The PDK used here is ASAP7 with modified .lib files: the timing, capacitance and power values were changed, while the .lef, .gds and wire RC files are unchanged. All results below are for the modified .lib, and differ from what the original PDK gives.

**src/rtl/noc_output_ctrl.sv**
```systemverilog
// Output merge stage of a tree NoC router port: two single-entry input buffers,
// round-robin arbitration, and the sending side of a 4-phase bundled-data handshake.
module noc_output_ctrl #(
    parameter int WIDTH_packet = 14,
    parameter int WIDTH_addr   = 3,
    parameter int SYNC_STAGES  = 2
) (
    input  logic                    clk,
    input  logic                    rst_n,
    input  logic [WIDTH_packet-1:0] in0_data,
    input  logic                    in0_valid,
    output logic                    in0_ready,
    input  logic [WIDTH_packet-1:0] in1_data,
    input  logic                    in1_valid,
    output logic                    in1_ready,
    output logic [WIDTH_packet-1:0] out_data,
    output logic                    out_req,
    input  logic                    out_ack,
    output logic                    last_grant
);

    typedef enum logic [1:0] {
        IDLE    = 2'd0,
        REQ     = 2'd1,
        RELEASE = 2'd2
    } state_t;

    state_t state;
    state_t state_next;

    logic                    full0;
    logic                    full1;
    logic [WIDTH_packet-1:0] buf0;
    logic [WIDTH_packet-1:0] buf1;
    logic                    accept0;
    logic                    accept1;

    logic [SYNC_STAGES-1:0]  ack_sync;
    logic                    ack_s;
    logic                    ack_rise;

    logic                    do_grant;
    logic                    grant_idx;
    logic [WIDTH_packet-1:0] grant_data;
    logic                    out_req_next;

    logic                    ack_violation;
    logic [WIDTH_addr-1:0]   out_dest;
    logic [WIDTH_addr-1:0]   dest_hold;

    assign in0_ready = ~full0;
    assign in1_ready = ~full1;
    assign accept0   = in0_valid & ~full0;
    assign accept1   = in1_valid & ~full1;

    assign ack_s     = ack_sync[SYNC_STAGES-1];
    assign ack_rise  = ack_sync[0] & ~ack_sync[1];
    assign out_dest  = out_data[WIDTH_packet-1 -: WIDTH_addr];

    always_ff @(posedge clk or negedge rst_n) begin
        if (!rst_n) begin
            ack_sync <= '0;
        end else begin
            ack_sync <= {ack_sync[SYNC_STAGES-2:0], out_ack};
        end
    end

    // A full buffer never accepts, so capture and grant cannot hit the same entry in one cycle.
    always_ff @(posedge clk or negedge rst_n) begin
        if (!rst_n) begin
            full0 <= 1'b0;
            full1 <= 1'b0;
            buf0  <= '0;
            buf1  <= '0;
        end else begin
            if (accept0) begin
                full0 <= 1'b1;
                buf0  <= in0_data;
            end else if (do_grant && !grant_idx) begin
                full0 <= 1'b0;
            end
            if (accept1) begin
                full1 <= 1'b1;
                buf1  <= in1_data;
            end else if (do_grant && grant_idx) begin
                full1 <= 1'b0;
            end
        end
    end

    // Grants only from IDLE with the ack low; a tie goes to the input not served last.
    always_comb begin
        state_next = state;
        do_grant   = 1'b0;
        grant_idx  = ~last_grant;
        case (state)
            IDLE: begin
                if (!ack_s && (full0 || full1)) begin
                    do_grant   = 1'b1;
                    grant_idx  = (full0 && full1) ? ~last_grant : full1;
                    state_next = REQ;
                end
            end
            REQ: begin
                if (ack_s) begin
                    state_next = RELEASE;
                end
            end
            RELEASE: begin
                if (!ack_s) begin
                    state_next = IDLE;
                end
            end
            default: begin
                state_next = IDLE;
            end
        endcase
        grant_data   = grant_idx ? buf1 : buf0;
        out_req_next = (state_next == REQ);
    end

    always_ff @(posedge clk or negedge rst_n) begin
        if (!rst_n) begin
            state      <= IDLE;
            out_req    <= 1'b0;
            out_data   <= '0;
            last_grant <= 1'b1;
            dest_hold  <= '0;
        end else begin
            state   <= state_next;
            out_req <= out_req_next;
            if (do_grant) begin
                out_data   <= grant_data;
                last_grant <= grant_idx;
                dest_hold  <= grant_data[WIDTH_packet-1 -: WIDTH_addr];
            end
        end
    end

    // Sticky flag: the receiver raised ack without an outstanding request.
    always_ff @(posedge clk or negedge rst_n) begin
        if (!rst_n) begin
            ack_violation <= 1'b0;
        end else if (ack_rise && !out_req) begin
            ack_violation <= 1'b1;
        end
    end

    always @(posedge clk) begin
        if (rst_n && state != IDLE) begin
            assert (out_dest == dest_hold);
        end
        if (rst_n) begin
            assert (out_req == (state == REQ));
        end
        if (rst_n && do_grant) begin
            assert (!ack_s && (grant_idx ? full1 : full0));
        end
    end

    cover property (@(posedge clk) disable iff (!rst_n) ack_violation);

endmodule

```
**config.mk**
```make
export PLATFORM = asap7
export DESIGN_NAME = noc_output_ctrl
export DESIGN_NICKNAME = d
export VERILOG_FILES = /design/src/rtl/noc_output_ctrl.sv
export SDC_FILE = /design/constraint.sdc
export NUM_CORES = 1
export LEC_CHECK = 0
export BUFFER_PORTS_ARGS = -buffer_cell BUFx2_ASAP7_75t_R
export CORE_MARGIN = 1
export CORE_UTILIZATION = 60
export CORNER = TC
export CTS_CLUSTER_DIAMETER = 8
export DETAILED_ROUTE_END_ITERATION = 10
export PLACE_DENSITY_LB_ADDON = 0.08
export SLEW_MARGIN = 20
export SYNTH_ARGS = -nofsm -noshare
export SYNTH_HDL_FRONTEND = slang
export SYNTH_SLANG_ARGS = --single-unit
export TC_NLDM_LIB_FILES = /design/modified/asap7sc7p5t_AO_RVT_TT_nldm_211120.lib /design/modified/asap7sc7p5t_INVBUF_RVT_TT_nldm_220122.lib /design/modified/asap7sc7p5t_OA_RVT_TT_nldm_211120.lib /design/modified/asap7sc7p5t_SIMPLE_RVT_TT_nldm_211120.lib /design/modified/asap7sc7p5t_SEQ_RVT_TT_nldm_220123.lib
```
**constraint.sdc**
```tcl
# times in ps, capacitances in fF
create_clock -name clk -period 340 [get_ports clk]
set_input_delay 34 -clock clk [delete_from_list [all_inputs] [get_ports clk]]
set_output_delay 34 -clock clk [all_outputs]
set_load 1 [all_outputs]
```
**asap7_excerpts/config.mk**
```make
# Some lines of asap7/config.mk
# A value set with ?= is a default, which the design's own settings replace.
export DONT_USE_CELLS          = *x1p*_ASAP7* *xp*_ASAP7*
export DONT_USE_CELLS          += SDF* ICG*
export IO_PLACER_H             ?= M4
export IO_PLACER_V             ?= M5
export PLACE_DENSITY ?= 0.60
export MIN_ROUTING_LAYER       ?= M2
export MIN_CLK_ROUTING_LAYER   ?= M4
export MAX_ROUTING_LAYER       ?= M7
```
**asap7_excerpts/tech.lef**
```lef
# Some lines of asap7/lef/asap7_tech_1x_201209.lef
LAYER M1
  TYPE ROUTING ;
  DIRECTION VERTICAL ;
  PITCH 0.036 ;
  WIDTH 0.018 ;
END M1
LAYER M2
  TYPE ROUTING ;
  DIRECTION HORIZONTAL ;
  WIDTH 0.018 ;
  PITCH 0.045 0.036 ;
END M2
LAYER M3
  TYPE ROUTING ;
  DIRECTION VERTICAL ;
  PITCH 0.036 ;
  WIDTH 0.018 ;
END M3
LAYER M4
  TYPE ROUTING ;
  DIRECTION HORIZONTAL ;
  PITCH 0.048 ;
  WIDTH 0.024 ;
END M4
LAYER M5
  TYPE ROUTING ;
  DIRECTION VERTICAL ;
  PITCH 0.048 ;
  WIDTH 0.024 ;
END M5
LAYER M6
  TYPE ROUTING ;
  DIRECTION HORIZONTAL ;
  PITCH 0.064 ;
  WIDTH 0.032 ;
END M6
LAYER M7
  TYPE ROUTING ;
  DIRECTION VERTICAL ;
  PITCH 0.064 ;
  WIDTH 0.032 ;
  TYPE ROUTING ;
  DIRECTION VERTICAL ;
END M7
# Some lines of asap7/lef/asap7sc7p5t_28_R_1x_220121a.lef
SITE asap7sc7p5t
  CLASS CORE ;
  SIZE 0.054 BY 0.270 ;
END asap7sc7p5t
```
**asap7_excerpts/setRC.tcl**
```tcl
# Some lines of asap7/setRC.tcl
# Resistance in kohm and capacitance in fF, per um of wire. Final timing uses extracted values instead.
set_layer_rc -layer M2 -resistance 4.62311E-02 -capacitance 1.84542E-01
set_layer_rc -layer M3 -resistance 3.63251E-02 -capacitance 1.53955E-01
set_layer_rc -layer M4 -resistance 2.03083E-02 -capacitance 1.89434E-01
set_layer_rc -layer M5 -resistance 1.93005E-02 -capacitance 1.71593E-01
set_layer_rc -layer M6 -resistance 1.18619E-02 -capacitance 1.76146E-01
set_layer_rc -layer M7 -resistance 1.25311E-02 -capacitance 1.47030E-01
set_wire_rc -signal -resistance 3.23151E-02 -capacitance 1.73323E-01
set_wire_rc -clock -resistance 5.13971E-02 -capacitance 1.44549E-01
```
**asap7_excerpts/modified/cells.lib**
```liberty
/* modified .lib: these are not the original PDK's values */
/* Excerpt of the modified library that the flow read. Cells: for some kinds of gate, the type with
   the most total area after synthesis of the first run. It also covers part of the worst setup path
   after layout of the first run. Delay tables are given for some arcs of that path, cut to the rows
   and columns near its slews and loads. Of an arc's conditions, only those that set its delay on
   the path are kept. The other tables are samples, cut to their first index points. Units and
   nominal conditions, the same in each file, are given once. Everything else is left out. */
/* /design/modified/asap7sc7p5t_AO_RVT_TT_nldm_211120.lib (modified) */
library (asap7sc7p5t_AO_RVT_TT_nldm_211120) {
  delay_model : table_lookup;
  capacitive_load_unit (1,ff);
  leakage_power_unit : "1pW";
  time_unit : "1ps";
  voltage_unit : "1V";
  nom_voltage : 0.7;
  lu_table_template (delay_template_7x7_x1) {
    variable_1 : input_net_transition;
    variable_2 : total_output_net_capacitance;
  }
  power_lut_template (power_template_7x7_x1) {
    variable_1 : input_transition_time;
    variable_2 : total_output_net_capacitance;
  }
  cell (AO222x2_ASAP7_75t_R) {
    area : 0.17496;
    leakage_power () {
      value : 207.15;
    }
    pin (Y) {
      direction : output;
      function : "(A1 * A2) + (B1 * B2) + (C1 * C2)";
      timing () {
        related_pin : "A2";
        timing_sense : positive_unate;
        timing_type : combinational;
        when : "(A1 * B1 * !B2 * C1 * !C2)";
        cell_fall (delay_template_7x7_x1) {
          index_1 ("10, 20, 40");
          index_2 ("1.44, 2.88");
          values ( \
            "35.0035, 38.4754", \
            "36.7534, 40.212", \
            "39.9426, 43.4072" \
          );
        }
      }
      internal_power () {
        related_pin : "C2";
        when : "(!A1 * !A2 * !B1 * !B2 * C1)";
        rise_power (power_template_7x7_x1) {
          index_1 ("5, 10, 20");
          index_2 ("1.44, 2.88, 5.76");
          values ( \
            "0.139719, 0.145762, 0.152659", \
            "0.137981, 0.143745, 0.150516", \
            "0.131048, 0.135204, 0.140705" \
          );
        }
      }
    }
    pin (A1) {
      direction : input;
      capacitance : 0.40001;
    }
    pin (A2) {
      direction : input;
      capacitance : 0.375706;
    }
    pin (B1) {
      direction : input;
      capacitance : 0.397411;
    }
    pin (B2) {
      direction : input;
      capacitance : 0.364304;
    }
    pin (C1) {
      direction : input;
      capacitance : 0.430075;
    }
    pin (C2) {
      direction : input;
      capacitance : 0.398425;
    }
  }
}
/* /design/modified/asap7sc7p5t_INVBUF_RVT_TT_nldm_220122.lib (modified) */
library (asap7sc7p5t_INVBUF_RVT_TT_nldm_211120) {
  lu_table_template (delay_template_7x7_x1) {
    variable_1 : input_net_transition;
    variable_2 : total_output_net_capacitance;
  }
  power_lut_template (power_template_7x7_x1) {
    variable_1 : input_transition_time;
    variable_2 : total_output_net_capacitance;
  }
  cell (BUFx2_ASAP7_75t_R) {
    area : 0.0729;
    leakage_power () {
      value : 76.3986;
    }
    pin (Y) {
      direction : output;
      function : "A";
      timing () {
        related_pin : "A";
        timing_sense : positive_unate;
        timing_type : combinational;
        cell_rise (delay_template_7x7_x1) {
          index_1 ("5, 10, 20");
          index_2 ("1.44, 2.88");
          values ( \
            "9.5979, 11.477", \
            "10.6054, 12.445", \
            "12.4363, 14.2884" \
          );
        }
      }
      internal_power () {
        related_pin : "A";
        rise_power (power_template_7x7_x1) {
          index_1 ("5, 10");
          index_2 ("1.44, 2.88");
          values ( \
            "0.112965, 0.118368", \
            "0.110596, 0.11555" \
          );
        }
      }
    }
    pin (A) {
      direction : input;
      capacitance : 0.582364;
    }
  }
  cell (INVx1_ASAP7_75t_R) {
    area : 0.04374;
    leakage_power () {
      value : 32.7416;
    }
    pin (Y) {
      direction : output;
      function : "!A";
      timing () {
        related_pin : "A";
        timing_sense : negative_unate;
        timing_type : combinational;
        cell_fall (delay_template_7x7_x1) {
          index_1 ("40, 80, 160");
          index_2 ("0.72, 1.44");
          values ( \
            "10.6152, 14.2581", \
            "13.886, 18.9743", \
            "18.0148, 24.9911" \
          );
        }
      }
    }
    pin (A) {
      direction : input;
      capacitance : 0.489743;
    }
  }
}
/* /design/modified/asap7sc7p5t_OA_RVT_TT_nldm_211120.lib (modified) */
library (asap7sc7p5t_OA_RVT_TT_nldm_211120) {
  lu_table_template (delay_template_7x7_x1) {
    variable_1 : input_net_transition;
    variable_2 : total_output_net_capacitance;
  }
  cell (OA211x2_ASAP7_75t_R) {
    area : 0.11664;
    leakage_power () {
      value : 137.848;
    }
    pin (Y) {
      direction : output;
      function : "(A1 * B * C) + (A2 * B * C)";
      timing () {
        related_pin : "C";
        timing_sense : positive_unate;
        timing_type : combinational;
        when : "(A1 * !A2 * B)";
        cell_fall (delay_template_7x7_x1) {
          index_1 ("10, 20");
          index_2 ("5.76, 11.52, 23.04");
          values ( \
            "27.9554, 34.2321, 45.4634", \
            "29.9603, 36.2371, 47.4683" \
          );
        }
      }
    }
    pin (A1) {
      direction : input;
      capacitance : 0.414878;
    }
    pin (A2) {
      direction : input;
      capacitance : 0.439372;
    }
    pin (B) {
      direction : input;
      capacitance : 0.33474;
    }
    pin (C) {
      direction : input;
      capacitance : 0.343786;
    }
  }
}
/* /design/modified/asap7sc7p5t_SIMPLE_RVT_TT_nldm_211120.lib (modified) */
library (asap7sc7p5t_SIMPLE_RVT_TT_nldm_211120) {
  lu_table_template (delay_template_7x7_x1) {
    variable_1 : input_net_transition;
    variable_2 : total_output_net_capacitance;
  }
  cell (AND3x1_ASAP7_75t_R) {
    area : 0.08748;
    leakage_power () {
      value : 84.6384;
    }
    pin (Y) {
      direction : output;
      function : "(A * B * C)";
      timing () {
        related_pin : "A";
        timing_sense : positive_unate;
        timing_type : combinational;
        cell_rise (delay_template_7x7_x1) {
          index_1 ("5, 10, 20");
          index_2 ("0.72, 1.44, 2.88");
          values ( \
            "14.2371, 16.6956, 20.9002", \
            "15.0794, 17.5687, 21.725", \
            "16.9423, 19.3601, 23.5573" \
          );
        }
      }
    }
    pin (A) {
      direction : input;
      capacitance : 0.430521;
    }
    pin (B) {
      direction : input;
      capacitance : 0.403701;
    }
    pin (C) {
      direction : input;
      capacitance : 0.403172;
    }
  }
  cell (NAND2x1_ASAP7_75t_R) {
    area : 0.08748;
    leakage_power () {
      value : 80.2872;
    }
    pin (Y) {
      direction : output;
      function : "(!A) + (!B)";
      timing () {
        related_pin : "A";
        timing_sense : negative_unate;
        timing_type : combinational;
        cell_rise (delay_template_7x7_x1) {
          index_1 ("5, 10, 20");
          index_2 ("0.72, 1.44");
          values ( \
            "6.64134, 8.53843", \
            "7.7392, 9.69856", \
            "10.0804, 12.0029" \
          );
        }
      }
    }
    pin (A) {
      direction : input;
      capacitance : 1.00008;
    }
    pin (B) {
      direction : input;
      capacitance : 1.00023;
    }
  }
  cell (NOR2x1_ASAP7_75t_R) {
    area : 0.08748;
    leakage_power () {
      value : 52.5202;
    }
    pin (Y) {
      direction : output;
      function : "(!A * !B)";
      timing () {
        related_pin : "A";
        timing_sense : negative_unate;
        timing_type : combinational;
        cell_rise (delay_template_7x7_x1) {
          index_1 ("5, 10, 20");
          index_2 ("0.72, 1.44");
          values ( \
            "8.73638, 11.3774", \
            "10.1517, 12.8136", \
            "12.3989, 15.3609" \
          );
        }
      }
    }
    pin (A) {
      direction : input;
      capacitance : 0.791074;
    }
    pin (B) {
      direction : input;
      capacitance : 0.803572;
    }
  }
  cell (TIEHIx1_ASAP7_75t_R) {
    area : 0.04374;
    leakage_power () {
      value : 0.824223;
    }
    pin (H) {
      direction : output;
      function : "1";
    }
  }
  cell (XNOR2x2_ASAP7_75t_R) {
    area : 0.16038;
    leakage_power () {
      value : 120.634;
    }
    pin (Y) {
      direction : output;
      function : "(A * B) + (!A * !B)";
      timing () {
        related_pin : "A";
        timing_sense : positive_unate;
        timing_type : combinational;
        when : "B";
        cell_rise (delay_template_7x7_x1) {
          index_1 ("5, 10");
          index_2 ("1.44, 2.88");
          values ( \
            "15.8643, 18.5416", \
            "16.7008, 19.3777" \
          );
        }
      }
    }
    pin (A) {
      direction : input;
      capacitance : 0.826757;
    }
    pin (B) {
      direction : input;
      capacitance : 0.799296;
    }
  }
}
/* /design/modified/asap7sc7p5t_SEQ_RVT_TT_nldm_220123.lib (modified) */
library (asap7sc7p5t_SEQ_RVT_TT_nldm_220123) {
  lu_table_template (delay_template_7x7) {
    variable_1 : input_net_transition;
    variable_2 : total_output_net_capacitance;
  }
  power_lut_template (passive_power_template_7x1) {
    variable_1 : input_transition_time;
  }
  cell (DFFASRHQNx1_ASAP7_75t_R) {
    area : 0.37908;
    leakage_power () {
      value : 219.302;
    }
    pin (QN) {
      direction : output;
      function : "IQN";
      timing () {
        related_pin : "CLK";
        timing_sense : non_unate;
        timing_type : rising_edge;
        cell_rise (delay_template_7x7) {
          index_1 ("20, 40");
          index_2 ("5.76, 11.52, 23.04");
          values ( \
            "49.6762, 64.0126, 91.0624", \
            "52.9673, 67.2895, 94.4319" \
          );
        }
      }
    }
    pin (CLK) {
      direction : input;
      capacitance : 0.333287;
      internal_power () {
        when : "(!D * !RESETN * !SETN * !QN)";
        rise_power (passive_power_template_7x1) {
          index_1 ("5, 10");
          values ( \
            "0.293715, 0.290519" \
          );
        }
      }
    }
    pin (D) {
      direction : input;
      capacitance : 0.404409;
    }
    pin (RESETN) {
      direction : input;
      capacitance : 0.532649;
    }
    pin (SETN) {
      direction : input;
      capacitance : 0.777204;
    }
    ff (IQN,IQNN) {
      clear : "!SETN";
      clocked_on : "CLK";
      next_state : "!D";
      preset : "!RESETN";
    }
  }
}
```
(results with the modified .lib)
== Word level (Yosys, flattened, before mapping) ==
Cells that the tools add are included.

* Eq/ne operators: 3
* Reduce and logical (&&, ||, !) cells: 10
* Mux-type cells: 14
* Bitwise logic cells: 5

{| class="wikitable"
|+ Operators by type and width
! kind !! count
|-
| $mux W14 || 1
|-
| $mux W1 || 9
|-
| $mux W2 || 3
|-
| $pmux W2 S3 || 1
|-
| $eq A2 B1 Y1 const B || 2
|-
| $logic_and A1 B1 Y1 || 4
|-
| $reduce_bool A2 Y1 || 2
|-
| $not A1 Y1 || 3
|-
| $and A1 B1 Y1 || 2
|-
| $eq A2 B2 Y1 const B || 1
|-
| $logic_not A1 Y1 || 2
|-
| $logic_not A2 Y1 || 1
|-
| $logic_or A1 B1 Y1 || 1
|}

* Output and inout port bits: 18
* Logic and storage cells: 41
* Flip-flop bits (word level): 50
* Bits of input ports: 33

== Longest topological paths before layout ==
Gate-level depths: netlist of the first run.

* Depth in word-level cells: 8
* Mapped depth: 5
* Depth with buffers taken out: 3

== Worst setup path after synthesis of the first run ==
No wires, ideal clock.

* Path kind: register to register
* From: register full1
* To: register out_data[10]
* Data required time: 336.0 ps
* Path slack: 202.0 ps
* Period minus slack after synthesis: 138.0 ps
* Arrival: 134.0 ps
* Path buffers: 2
* Library setup time: 4.0 ps
* Stages on the path, launching flop included: 6
* Cells stage by stage: DFFASRHQNx1 > INVx1 > OA211x2 > BUFx6f > AO222x2 > BUFx6f

* Cells in the longest elaborated chain, start to end: 5
* Elaborated cells between the ends (all ways): 9
* Those cells by class: 6 x mux; 3 x reduce/logical

{| class="wikitable"
|+ Ends and longest elaborated chain
! item !! RTL line !! source
|-
| start, declared || 32 || <nowiki>logic full1;</nowiki>
|-
| start signal, assigned || 72 || <nowiki>full1 <= 1'b0;</nowiki>
|-
| start signal, assigned || 83 || <nowiki>full1 <= 1'b1;</nowiki>
|-
| start signal, assigned || 86 || <nowiki>full1 <= 1'b0;</nowiki>
|-
| $logic_and A1 B1 Y1 or $logic_or A1 B1 Y1 (tied branches) || 100, 98 ||
|-
| $mux W1 or $logic_and A1 B1 Y1 (tied branches) || 100, 98 ||
|-
| $mux W1 || 98 || <nowiki>if (!ack_s && (full0 || full1)) begin</nowiki>
|-
| $mux W1 || 96 || <nowiki>case (state)</nowiki>
|-
| $mux W14 || 118 || <nowiki>grant_data = grant_idx ? buf1 : buf0;</nowiki>
|-
| end signal, assigned || 133 || <nowiki>out_data <= grant_data;</nowiki>
|-
| end, declared || 16 || <nowiki>output logic [WIDTH_packet-1:0] out_data,</nowiki>
|}

Several ways; a longest one is shown, not always the timed one.
A chain may end at the register's enable or synchronous reset.

== Worst setup path after layout of the first run ==
* From: register full1
* To: register out_data[12]

The elaborated chain is that of the path after synthesis.

== The excerpt's cells in the synthesized netlist of the first run ==
{| class="wikitable"
|+ Instances and area
! cell !! count !! area of all instances (µm²)
|-
| DFFASRHQNx1 || 49 || 18.575
|-
| BUFx2 || 40 || 2.916
|-
| AO222x2 || 14 || 2.449
|-
| AND3x1 || 26 || 2.274
|-
| INVx1 || 48 || 2.100
|-
| NAND2x1 || 6 || 0.525
|-
| OA211x2 || 3 || 0.350
|-
| XNOR2x2 || 1 || 0.160
|-
| NOR2x1 || 1 || 0.087
|-
| TIEHIx1 || 1 || 0.044
|-
| other types (7) || 43 || 4.330
|-
| total || 232 || 33.811
|}

== Worst setup path after layout of the first run, arc by arc ==
Loads are pin plus wire capacitance. Wire resistance can move a delay away from a plain table lookup.

* Path kind: register to register
* Clock arrival at the launching flip-flop: 29.4 ps

{| class="wikitable"
|+ Arc by arc
! cell !! arc !! edge in and out !! input wire delay (ps) !! input slew (ps) !! load capacitance (fF) !! arc delay (ps)
|-
| DFFASRHQNx1 || CLK->QN || rise->rise || 0.0 || 21.0 || 13.95 || 69.2
|-
| INVx1 || A->Y || rise->fall || 2.0 || 81.5 || 0.48 || 12.3
|-
| OA211x2 || C->Y || fall->fall || 0.0 || 14.6 || 8.88 || 31.4
|-
| AO222x2 || A2->Y || fall->fall || 1.8 || 25.4 || 0.47 || 35.3
|}

* Arrival: 181.4 ps
* Data required time: 364.8 ps
* Path slack: 183.3 ps

(results with the modified .lib)
==> results of run 1 <==
-- Yosys cell counts --
master	number
INVx2	1
NOR2x1	1
TIEHIx1	1
XNOR2x2	1
AO21x1	26
NAND2x1	6
BUFx2	40
BUFx3	2
DFFASRHQNx1	49
OA21x2	2
BUFx6f	8
OA211x2	3
INVx1	48
AO222x2	14
AND3x2	1
AOI21x1	3
AND3x1	26
-- path summary, 6_finish.rpt --
path                        startpoint           end  slack [ps]  depth (start not counted)
max                              full1  out_data[12]         183                          3
min                            out_ack   ack_sync[0]           4                          1
max reg2reg                      full1  out_data[12]         183                          3
min reg2reg                ack_sync[0]   ack_sync[1]          28                          1
max in group asynchronous        rst_n    last_grant         288                          1
min in group asynchronous        rst_n   ack_sync[0]          21                          1
-- critical path: stages (launching register included) --
cell,delay [ps]
DFFASRHQNx1,69
INVx1,12
OA211x2,31
AO222x2,35
-- power groups by stage --
stage / registers, mW / clock network (mW) / logic (mW)
floorplan: 0.319 / 0 / 0.214
global placement: 0.329 / 0 / 0.176
detailed placement: 0.331 / 0 / 0.178
CTS: 0.327 / 0.0651 / 0.179
global route: 0.330 / 0.0696 / 0.190
finish: 0.326 / 0.0643 / 0.179
-- sequential cells by signal, summed over array words and instances, names as in the netlist --
register	count
state	2
ack_sync	2
full0	1
full1	1
buf1	14
out_data	14
buf0	14
last_grant	1
-- cells by family after synthesis --
family,count (synthesis),synth area share (%)
buf+inv,99,19.0
flops,49,54.9
compound gates,48,16.6
simple gates,34,8.84
xor+xnor,1,0.474
other cells,1,0.129
-- routing by layer --
layer | vias to the layer above | GRT usage, % | wire [um]
M5 | 0 | 4.03 | 37
M7 | - | 0 | 0
M3 | 159 | 17.2 | 287
M4 | 38 | 3.54 | 77
M6 | 0 | 0 | 0
M1 | 776 | - | -
M2 | 1190 | 17.2 | 192
-- layout make-up --
cell class              instances  area, um2
flip-flops and latches         49       18.6
fillers                       315       16.8
multi-input cells              83       8.78
repair buffers                 50       3.65
inverters                      49       2.16
tie cells                      49       2.14
well taps                      54       1.57
clock buffers                   7      0.656
clock inverters                 1     0.0437
==> qor.txt, run 1 <==
outcome: finished clean
first-pass GRT wire length: 944 um
top cell type by total area after synthesis: DFFASRHQNx1
Hold Path Class: primary input to register
Rows: 27
# setup viols final: 0
fmax: 6380 MHz
Worst Tran Pin Value: 96.1 ps
CTS Sinks: 49
Vias/cell: 6.32
CTS clock-pin slew for the worst setup and hold paths: 21 ps
Setup CP Type: register to register
Synth top area share: 54.9%
Port Buffer Count: 50
Final Hold Violating Endpoints: 0
DR DRC count: 0
CTS Root Cell: BUFx2
max-cap viol count: 0
placed cell count: 334
Worst EP required: 365 ps
TritonCTS clock tree: built
gpl congestion: 0.548
grt total ovfl: 0
max-slew violations: 0
antenna cells: 0
critical path arrival: 181 ps
leakage power: 16.8 nW
Syn Inst Count: 232
area delta synth->final: 11.1%
pwr dens: 15,200 nW/um2
Ys Warns: 1
commonest non-fill, non-tap cell in the layout: BUFx2
H-tree depth: 2
drt first pass iters: 4
Worst Setup End Kind: register
commonest non-fill, non-tap cells in the layout: BUFx2 (55), INVx1 (49), DFFASRHQNx1 (49), TIEHIx1 (49)
Worst-Skew Late Latency: 29 ps
top area cells in the synthesized netlist: DFFASRHQNx1 (55%), BUFx2 (8.6%), AO222x2 (7.2%)
layout cell share with drive strength beyond 1: 27.4%
DRT antenna net count: 0
Sw Share: 30.1%
fin cells: 342
Logic pwr share: 31.4%
WL final: 593 um
Clock power frac: 11.3%
core area: 54.3 um2
Seq/Total Area, Yosys: 54.9%
Distinct cells, synth: 17
worst vdd ir: 3.36 mV
via count: 2,163
Top Ports: 51
syn avg cell area: 0.146 um2
Detailed Place HPWL: 413 um
Pint: 398 uW
CTS max path bufs: 2
crit path max fanout: 19
number of global-route vias before repair: 2,090
Setup WS post-layout: 183 ps
Die W: 9.51 um
final hold slack: 4.08 ps
Synth Register Bits: 49
DR iter-0 viols: 46
Die Y: 9.51 um
DP Area: 36.9 um2
hold buffers post-CTS: 0
CTS buffer count: 5
clock skew: 3.22 ps
Final min period: 157 ps
RSZ-0062 raised after global routing: false
total track usage: 8.50%
setup TNS: 0 ps
design area: 37.6 um2
final core utilization: 69.2%
number of gates resized after cts: 0
largest net degree at the start of global routing: 50
dpl ws: 189 ps
slew margin rel.: 70.0%
Initial Util: 62.2%
Netlist Area Pre-Place: 33.8 um2
drt wl/cell: 1.73 um
post-layout net count: 320
Flop pwr share: 57.3%
critical path startpoint category: register
switching power: 171 uW
overall power after layout: 569 uW
Tcrit/Tclk final: 46.1%
die area: 90.4 um2
Post-CTS Setup Bufs: 0
(Power assumes the default switching activity.)
==> run 2: changes to the inputs <==
--- a/config.mk
+++ b/config.mk
@@ -7,7 +7,7 @@
 export LEC_CHECK = 0
 export BUFFER_PORTS_ARGS = -buffer_cell BUFx2_ASAP7_75t_R
 export CORE_MARGIN = 1
-export CORE_UTILIZATION = 60
+export CORE_UTILIZATION = 50
 export CORNER = TC
 export CTS_CLUSTER_DIAMETER = 8
 export DETAILED_ROUTE_END_ITERATION = 10
==> constraint.sdc (replaced) <==
# times in ps, capacitances in fF
create_clock -name clk -period 140 [get_ports clk]
set_input_delay 14 -clock clk [delete_from_list [all_inputs] [get_ports clk]]
set_output_delay 14 -clock clk [all_outputs]
set_load 1 [all_outputs]
(results with the modified .lib)
==> run 2 against run 1 <==
  * Non-clock buffer count is 14 higher
  * Flip-flop and latch count stayed put
  * Register-to-register slack worse by 170 ps
  * Total power is 140% higher
  * Worst hold slack worse by 3.0 ps
  * Combinational power grew to 2.7 times the previous value
  * Sequential power is 130% higher
  * Critical path depth stayed put
  * Via count is 1.0% higher
  * Clock skew is 0.25 ps higher
  * Global-route usage is 1.2 points lower
  * Clock power is 110% higher
  * Highest routed layer unchanged
==> qor.txt, run 2 (synthesis results as in run 1) <==
layout cell share with drive strength beyond 1: 30.8% (was 27.4%)
CTS max path bufs: 2 (unchanged)
Layout fillers: 401 (was 315)
grt total ovfl: 0 (unchanged)
core area: 66.0 um2 (was 54.3 um2)
TritonCTS clock tree: built (unchanged)
placed cell count: 349 (was 334)
final core utilization: 58.7% (was 69.2%)
die area: 105 um2 (was 90.4 um2)
setup TNS: 0 ps (unchanged)
area of the multi-input gates: 8.78 um2 (unchanged)
Die Y: 10.2 um (was 9.51 um)
largest net degree at the start of global routing: 36 (was 50)
area delta synth->final: 14.7% (was 11.1%)
max-slew violations: 0 (unchanged)
via count: 2,185 (was 2,163)
Logic pwr share: 35.0% (was 31.4%)
Worst EP required: 166 ps (was 365 ps)
worst vdd ir: 6.87 mV (was 3.36 mV)
max-cap viol count: 0 (unchanged)
Tcrit/Tclk final: 88.7% (was 46.1%)
Detailed Place HPWL: 443 um (was 413 um)
slew margin rel.: 78.6% (was 70.0%)
critical path startpoint category: register (unchanged)
Vias/cell: 6.04 (was 6.32)
Clock power frac: 9.9% (was 11.3%)
Pint: 964 uW (was 398 uW)
Hold Path Class: primary input to async pin (was primary input to register)
RSZ-0062 raised after global routing: false (unchanged)
largest registers: buf0: 14 flops, buf1: 14 flops, out_data: 14 flops (unchanged)
CTS Root Cell: BUFx2 (unchanged)
Worst Setup End Kind: register (unchanged)
Worst-Skew Late Latency: 29 ps (about the same)
M2 Wirelength: 203 um (was 192 um)
switching power: 424 uW (was 171 uW)
number of gates resized after cts: 0 (unchanged)
fmax: 8050 MHz (was 6380 MHz)
clock skew: 3.47 ps (was 3.22 ps)
final hold slack: 1.06 ps (was 4.08 ps)
M4 wire len: 65 um (was 77 um)
first-pass GRT wire length: 920 um (was 944 um)
fin cells: 362 (was 342)
DR DRC count: 0 (unchanged)
H-tree depth: 2 (unchanged)
outcome: finished clean (unchanged)
WL final: 594 um (was 593 um)
number of global-route vias before repair: 2,008 (was 2,090)
Final min period: 124 ps (was 157 ps)
antenna cells: 0 (unchanged)
# setup viols final: 0 (unchanged)
critical path arrival: 150 ps (was 181 ps)
Rows: 30 (was 27)
Final Hold Violating Endpoints: 0 (unchanged)
Port Buffer Count: 50 (unchanged)
Setup CP Type: register to register (unchanged)
Flop pwr share: 55.1% (was 57.3%)
Worst Tran Pin Value: 68.5 ps (was 96.1 ps)
leakage power: 17.6 nW (was 16.8 nW)
Top Ports: 51 (unchanged)
drt first pass iters: 4 (unchanged)
CTS clock-pin slew for the worst setup and hold paths: 21 ps (about the same)
DP Area: 37.8 um2 (was 36.9 um2)
sequential cell area: 18.6 um2 (unchanged)
Initial Util: 51.2% (was 62.2%)
Die W: 10.2 um (was 9.51 um)
pwr dens: 35,800 nW/um2 (was 15,200 nW/um2)
commonest non-fill, non-tap cell in the layout: BUFx2 (unchanged)
DRT antenna net count: 0 (unchanged)
CTS Sinks: 49 (unchanged)
DR iter-0 viols: 55 (was 46)
design area: 38.8 um2 (was 37.6 um2)
total track usage: 7.26% (was 8.50%)
CTS buffer count: 5 (unchanged)
commonest non-fill, non-tap cells in the layout: BUFx2 (60), INVx1 (49), DFFASRHQNx1 (49), TIEHIx1 (49) (was BUFx2 (55), INVx1 (49), DFFASRHQNx1 (49), TIEHIx1 (49))
Sw Share: 30.5% (was 30.1%)
post-layout net count: 334 (was 320)
crit path max fanout: 16 (was 19)
M3 wire len: 292 um (was 287 um)
gpl congestion: 0.534 (was 0.548)
drt wl/cell: 1.64 um (was 1.73 um)
-- run 2: path summary, 6_finish.rpt --
| kind | from | endpoint | slack, ps | cells past startpoint |
|---|---|---|---|---|
| min reg2reg | ack_sync[0] | ack_sync[1] | 27 | 1 |
| max in group asynchronous | rst_n | out_data[0] | 99 | 3 |
| min in group clk | out_ack | ack_sync[0] | 2 | 3 |
| max | ack_sync[1] | out_data[12] | 16 | 3 |
| min | rst_n | buf1[9] | 1 | 2 |
| max reg2reg | ack_sync[1] | out_data[12] | 16 | 3 |
-- run 2: power by group through the flow --
stage | sequential [mW] | clock [mW] | combinational (mW)
after CTS | 0.765 | 0.141 | 0.490
final | 0.765 | 0.138 | 0.486
after floorplan | 0.776 | 0 | 0.520
after global routing | 0.772 | 0.148 | 0.520
after detailed placement | 0.777 | 0 | 0.487
after global placement | 0.773 | 0 | 0.485
-- run 2: cell type report --
class,count,area share [%]
clock buffers,5,0.940
clock inverters,3,0.564
inverters,49,5.56
multi-input cells,83,22.6
flip-flops and latches,49,47.9
well taps,60,4.51
tie cells,49,5.53
repair buffers,64,12.4
-- run 2: per-layer routing --
layer	vias up	global-route usage, %	part of all wire, %
M1	804	-	-
M2	1188	15.2	34
M3	154	14.9	49
M4	39	2.56	11
M5	0	2.92	5.4
M6	0	0	0
M7	-	0	0
-- run 2: timing repair --
action / CTS / global route
setup buffers: 0 / 0
hold buffers: 5 / 0
hold endpoints to repair: 36 / 0
-- run 2: metrics by stage --
step	worst slack, ps	power, mW
3_3_place_gp	20.0	1.26
4_1_cts	16.4	1.40
3_5_place_dp	18.1	1.26
6_report	15.8	1.39
2_1_floorplan	2.02	1.30
5_1_grt	11.9	1.44
-- run 2: worst max-delay path, cell delays in order (launching register included) --
cell,delay (ps)
DFFASRHQNx1,38
AND3x2,15
OA211x2,31
AO222x2,35
==> run 3: changes to the inputs <==
--- a/config.mk
+++ b/config.mk
@@ -7,11 +7,12 @@
 export LEC_CHECK = 0
 export BUFFER_PORTS_ARGS = -buffer_cell BUFx2_ASAP7_75t_R
 export CORE_MARGIN = 1
-export CORE_UTILIZATION = 50
+export CORE_UTILIZATION = 55
 export CORNER = TC
 export CTS_CLUSTER_DIAMETER = 8
 export DETAILED_ROUTE_END_ITERATION = 10
 export PLACE_DENSITY_LB_ADDON = 0.08
+export RECOVER_POWER = 25
 export SLEW_MARGIN = 20
 export SYNTH_ARGS = -nofsm -noshare
 export SYNTH_HDL_FRONTEND = slang
==> constraint.sdc (replaced) <==
# times in ps, capacitances in fF
create_clock -name clk -period 130 [get_ports clk]
set_input_delay 13 -clock clk [delete_from_list [all_inputs] [get_ports clk]]
set_output_delay 13 -clock clk [all_outputs]
set_load 1 [all_outputs]
(results with the modified .lib)
==> run 3 against run 2 <==
  * Largest cell class unchanged
  * Wire length decreased by 3.7%
  * Clock power about the same
  * Via count decreased by 1.9%
  * Cell area decreased by 0.98%
  * Worst hold slack got worse by 1.2 ps
  * Flip-flop and latch count unchanged
  * The run now ends with negative hold slack unresolved
==> qor.txt, run 3 (synthesis results as in run 1) <==
switching power: 439 uW (was 424 uW)
Layout fillers: 344 (was 401)
Vias/cell: 6.07 (was 6.04)
dpl ws: 6.44 ps (was 18.1 ps)
Final min period: 127 ps (was 124 ps)
CTS Root Cell: BUFx2 (unchanged)
DR DRC count: 0 (unchanged)
Clock power frac: 9.3% (was 9.9%)
leakage power: 17.4 nW (was 17.6 nW)
via count: 2,144 (was 2,185)
# setup viols final: 0 (unchanged)
area of the multi-input gates: 8.89 um2 (was 8.78 um2)
Port Buffer Count: 50 (unchanged)
CTS max path bufs: 2 (unchanged)
worst vdd ir: 6.99 mV (was 6.87 mV)
Pint: 1.04 mW (was 964 uW)
fmax: 7870 MHz (was 8050 MHz)
Flop pwr share: 55.8% (was 55.1%)
DR iter-0 viols: 67 (was 55)
M3 wire len: 281 um (was 292 um)
slew margin rel.: 77.7% (was 78.6%)
M2 Wirelength: 193 um (was 203 um)
commonest non-fill, non-tap cell in the layout: BUFx2 (unchanged)
DP Area: 37.4 um2 (was 37.8 um2)
Initial Util: 57.5% (was 51.2%)
CTS Sinks: 49 (unchanged)
Worst EP required: 154 ps (was 166 ps)
commonest non-fill, non-tap cells in the layout: BUFx2 (60), INVx1 (49), DFFASRHQNx1 (49), TIEHIx1 (49) (unchanged)
outcome: finished, violations left (was finished clean)
core area: 58.8 um2 (was 66.0 um2)
final core utilization: 65.3% (was 58.7%)
gpl congestion: 0.523 (was 0.534)
fin cells: 353 (was 362)
CTS clock-pin slew for the worst setup and hold paths: 17 ps (was 21 ps)
max-slew violations: 0 (unchanged)
Rows: 28 (was 30)
setup TNS: 0 ps (unchanged)
number of global-route vias before repair: 2,062 (was 2,008)
Top Ports: 51 (unchanged)
Die Y: 9.84 um (was 10.2 um)
Hold Path Class: primary input to async pin (unchanged)
Worst-Skew Late Latency: 28 ps (was 29 ps)
clock skew: 2.30 ps (was 3.47 ps)
DRT antenna net count: 0 (unchanged)
die area: 96.8 um2 (was 105 um2)
design area: 38.4 um2 (was 38.8 um2)
WL final: 572 um (was 594 um)
largest net degree at the start of global routing: 35 (was 36)
area delta synth->final: 13.6% (was 14.7%)
max-cap viol count: 0 (unchanged)
CP max stage cell: DFFASRHQNx1 (unchanged)
post-layout net count: 330 (was 334)
largest registers: buf0: 14 flops, buf1: 14 flops, out_data: 14 flops (unchanged)
layout cell share with drive strength beyond 1: 30.3% (was 30.8%)
Logic pwr share: 35.0% (about the same)
critical path startpoint category: register (unchanged)
antenna cells: 0 (unchanged)
crit path max fanout: 15 (was 16)
sequential cell area: 18.6 um2 (unchanged)
Detailed Place HPWL: 413 um (was 443 um)
Die W: 9.84 um (was 10.2 um)
M4 wire len: 67 um (was 65 um)
failing checks: negative hold slack
drt first pass iters: 4 (unchanged)
Tcrit/Tclk final: 97.7% (was 88.7%)
grt total ovfl: 0 (unchanged)
cell chain of the critical path: AND3x2, OA211x2, AO222x2 (unchanged)
total track usage: 7.59% (was 7.26%)
Setup CP Type: register to register (unchanged)
TritonCTS clock tree: built (unchanged)
Sw Share: 29.8% (was 30.5%)
Final Hold Violating Endpoints: 1 (was 0)
Setup WS post-layout: 2.97 ps (was 15.8 ps)
first-pass GRT wire length: 927 um (was 920 um)
CTS buffer count: 5 (unchanged)
final hold slack: -0.104 ps (was 1.06 ps)
drt wl/cell: 1.62 um (was 1.64 um)
Worst Tran Pin Value: 71.4 ps (was 68.5 ps)
CP peak stage delay: 38 ps (about the same)
placed cell count: 341 (was 349)
RSZ-0062 raised after global routing: false (unchanged)
critical path arrival: 151 ps (was 150 ps)
pwr dens: 38,400 nW/um2 (was 35,800 nW/um2)
H-tree depth: 2 (unchanged)
Worst Setup End Kind: register (unchanged)
run 3: worst paths after layout:
| path | startpoint | end | slack, ps | depth (start not counted) |
|---|---|---|---|---|
| min | rst_n | state[0] | -0.1 | 2 |
| max | ack_sync[1] | out_data[1] | 3 | 3 |
| max in group asynchronous | rst_n | buf1[6] | 88 | 3 |
| max reg2reg | ack_sync[1] | out_data[1] | 3 | 3 |
| min reg2reg | ack_sync[0] | ack_sync[1] | 27 | 1 |
| min in group clk | out_ack | ack_sync[0] | 2 | 3 |
run 3: per-stage QoR:
| step | power (mW) | hold slack, ps |
|---|---|---|
| 2_1_floorplan | 1.40 | -2.73 |
| 3_3_place_gp | 1.34 | 15.4 |
| 3_5_place_dp | 1.34 | 15.4 |
| 4_1_cts | 1.48 | 1.44 |
| 5_1_grt | 1.54 | 0.0589 |
| 6_report | 1.48 | -0.104 |
run 3: area by class of cell:
class,instances,area share [%]
clock buffers,6,1.18
clock inverters,1,0.114
inverters,49,5.62
multi-input cells,83,23.2
flip-flops and latches,49,48.4
well taps,56,4.25
tie cells,49,5.58
repair buffers,60,11.7
run 3: power by group through the flow:
stage	combinational, mW	sequential (mW)	clock [mW]
2_1_floorplan	0.560	0.835	0
3_3_place_gp	0.506	0.832	0
3_5_place_dp	0.510	0.835	0
4_1_cts	0.514	0.823	0.140
5_1_grt	0.555	0.830	0.151
6_report	0.516	0.823	0.137
run 3: what timing repair did:
item	4_1_cts	5_1_grt
hold endpoints to repair	36	0
endpoints found under the setup margin	0	11
gates resized for setup	0	2
hold buffers	5	0
setup buffers	0	0
run 3: metal layers:
layer / track usage (%) / share of wire, % / up-vias
M7: 0 / 0 / -
M6: 0 / 0 / 0
M5: 3.51 / 5.1 / 0
M4: 2.66 / 12 / 35
M3: 15.7 / 49 / 163
M2: 15.4 / 34 / 1151
M1: - / - / 795
run 3: worst max-delay path: cells and delay by family (launching register included):
family,cells,cell delay [ps]
AO/OA/AOI/OAI,2,66
flip-flops,1,38
AND/OR/NAND/NOR,1,17
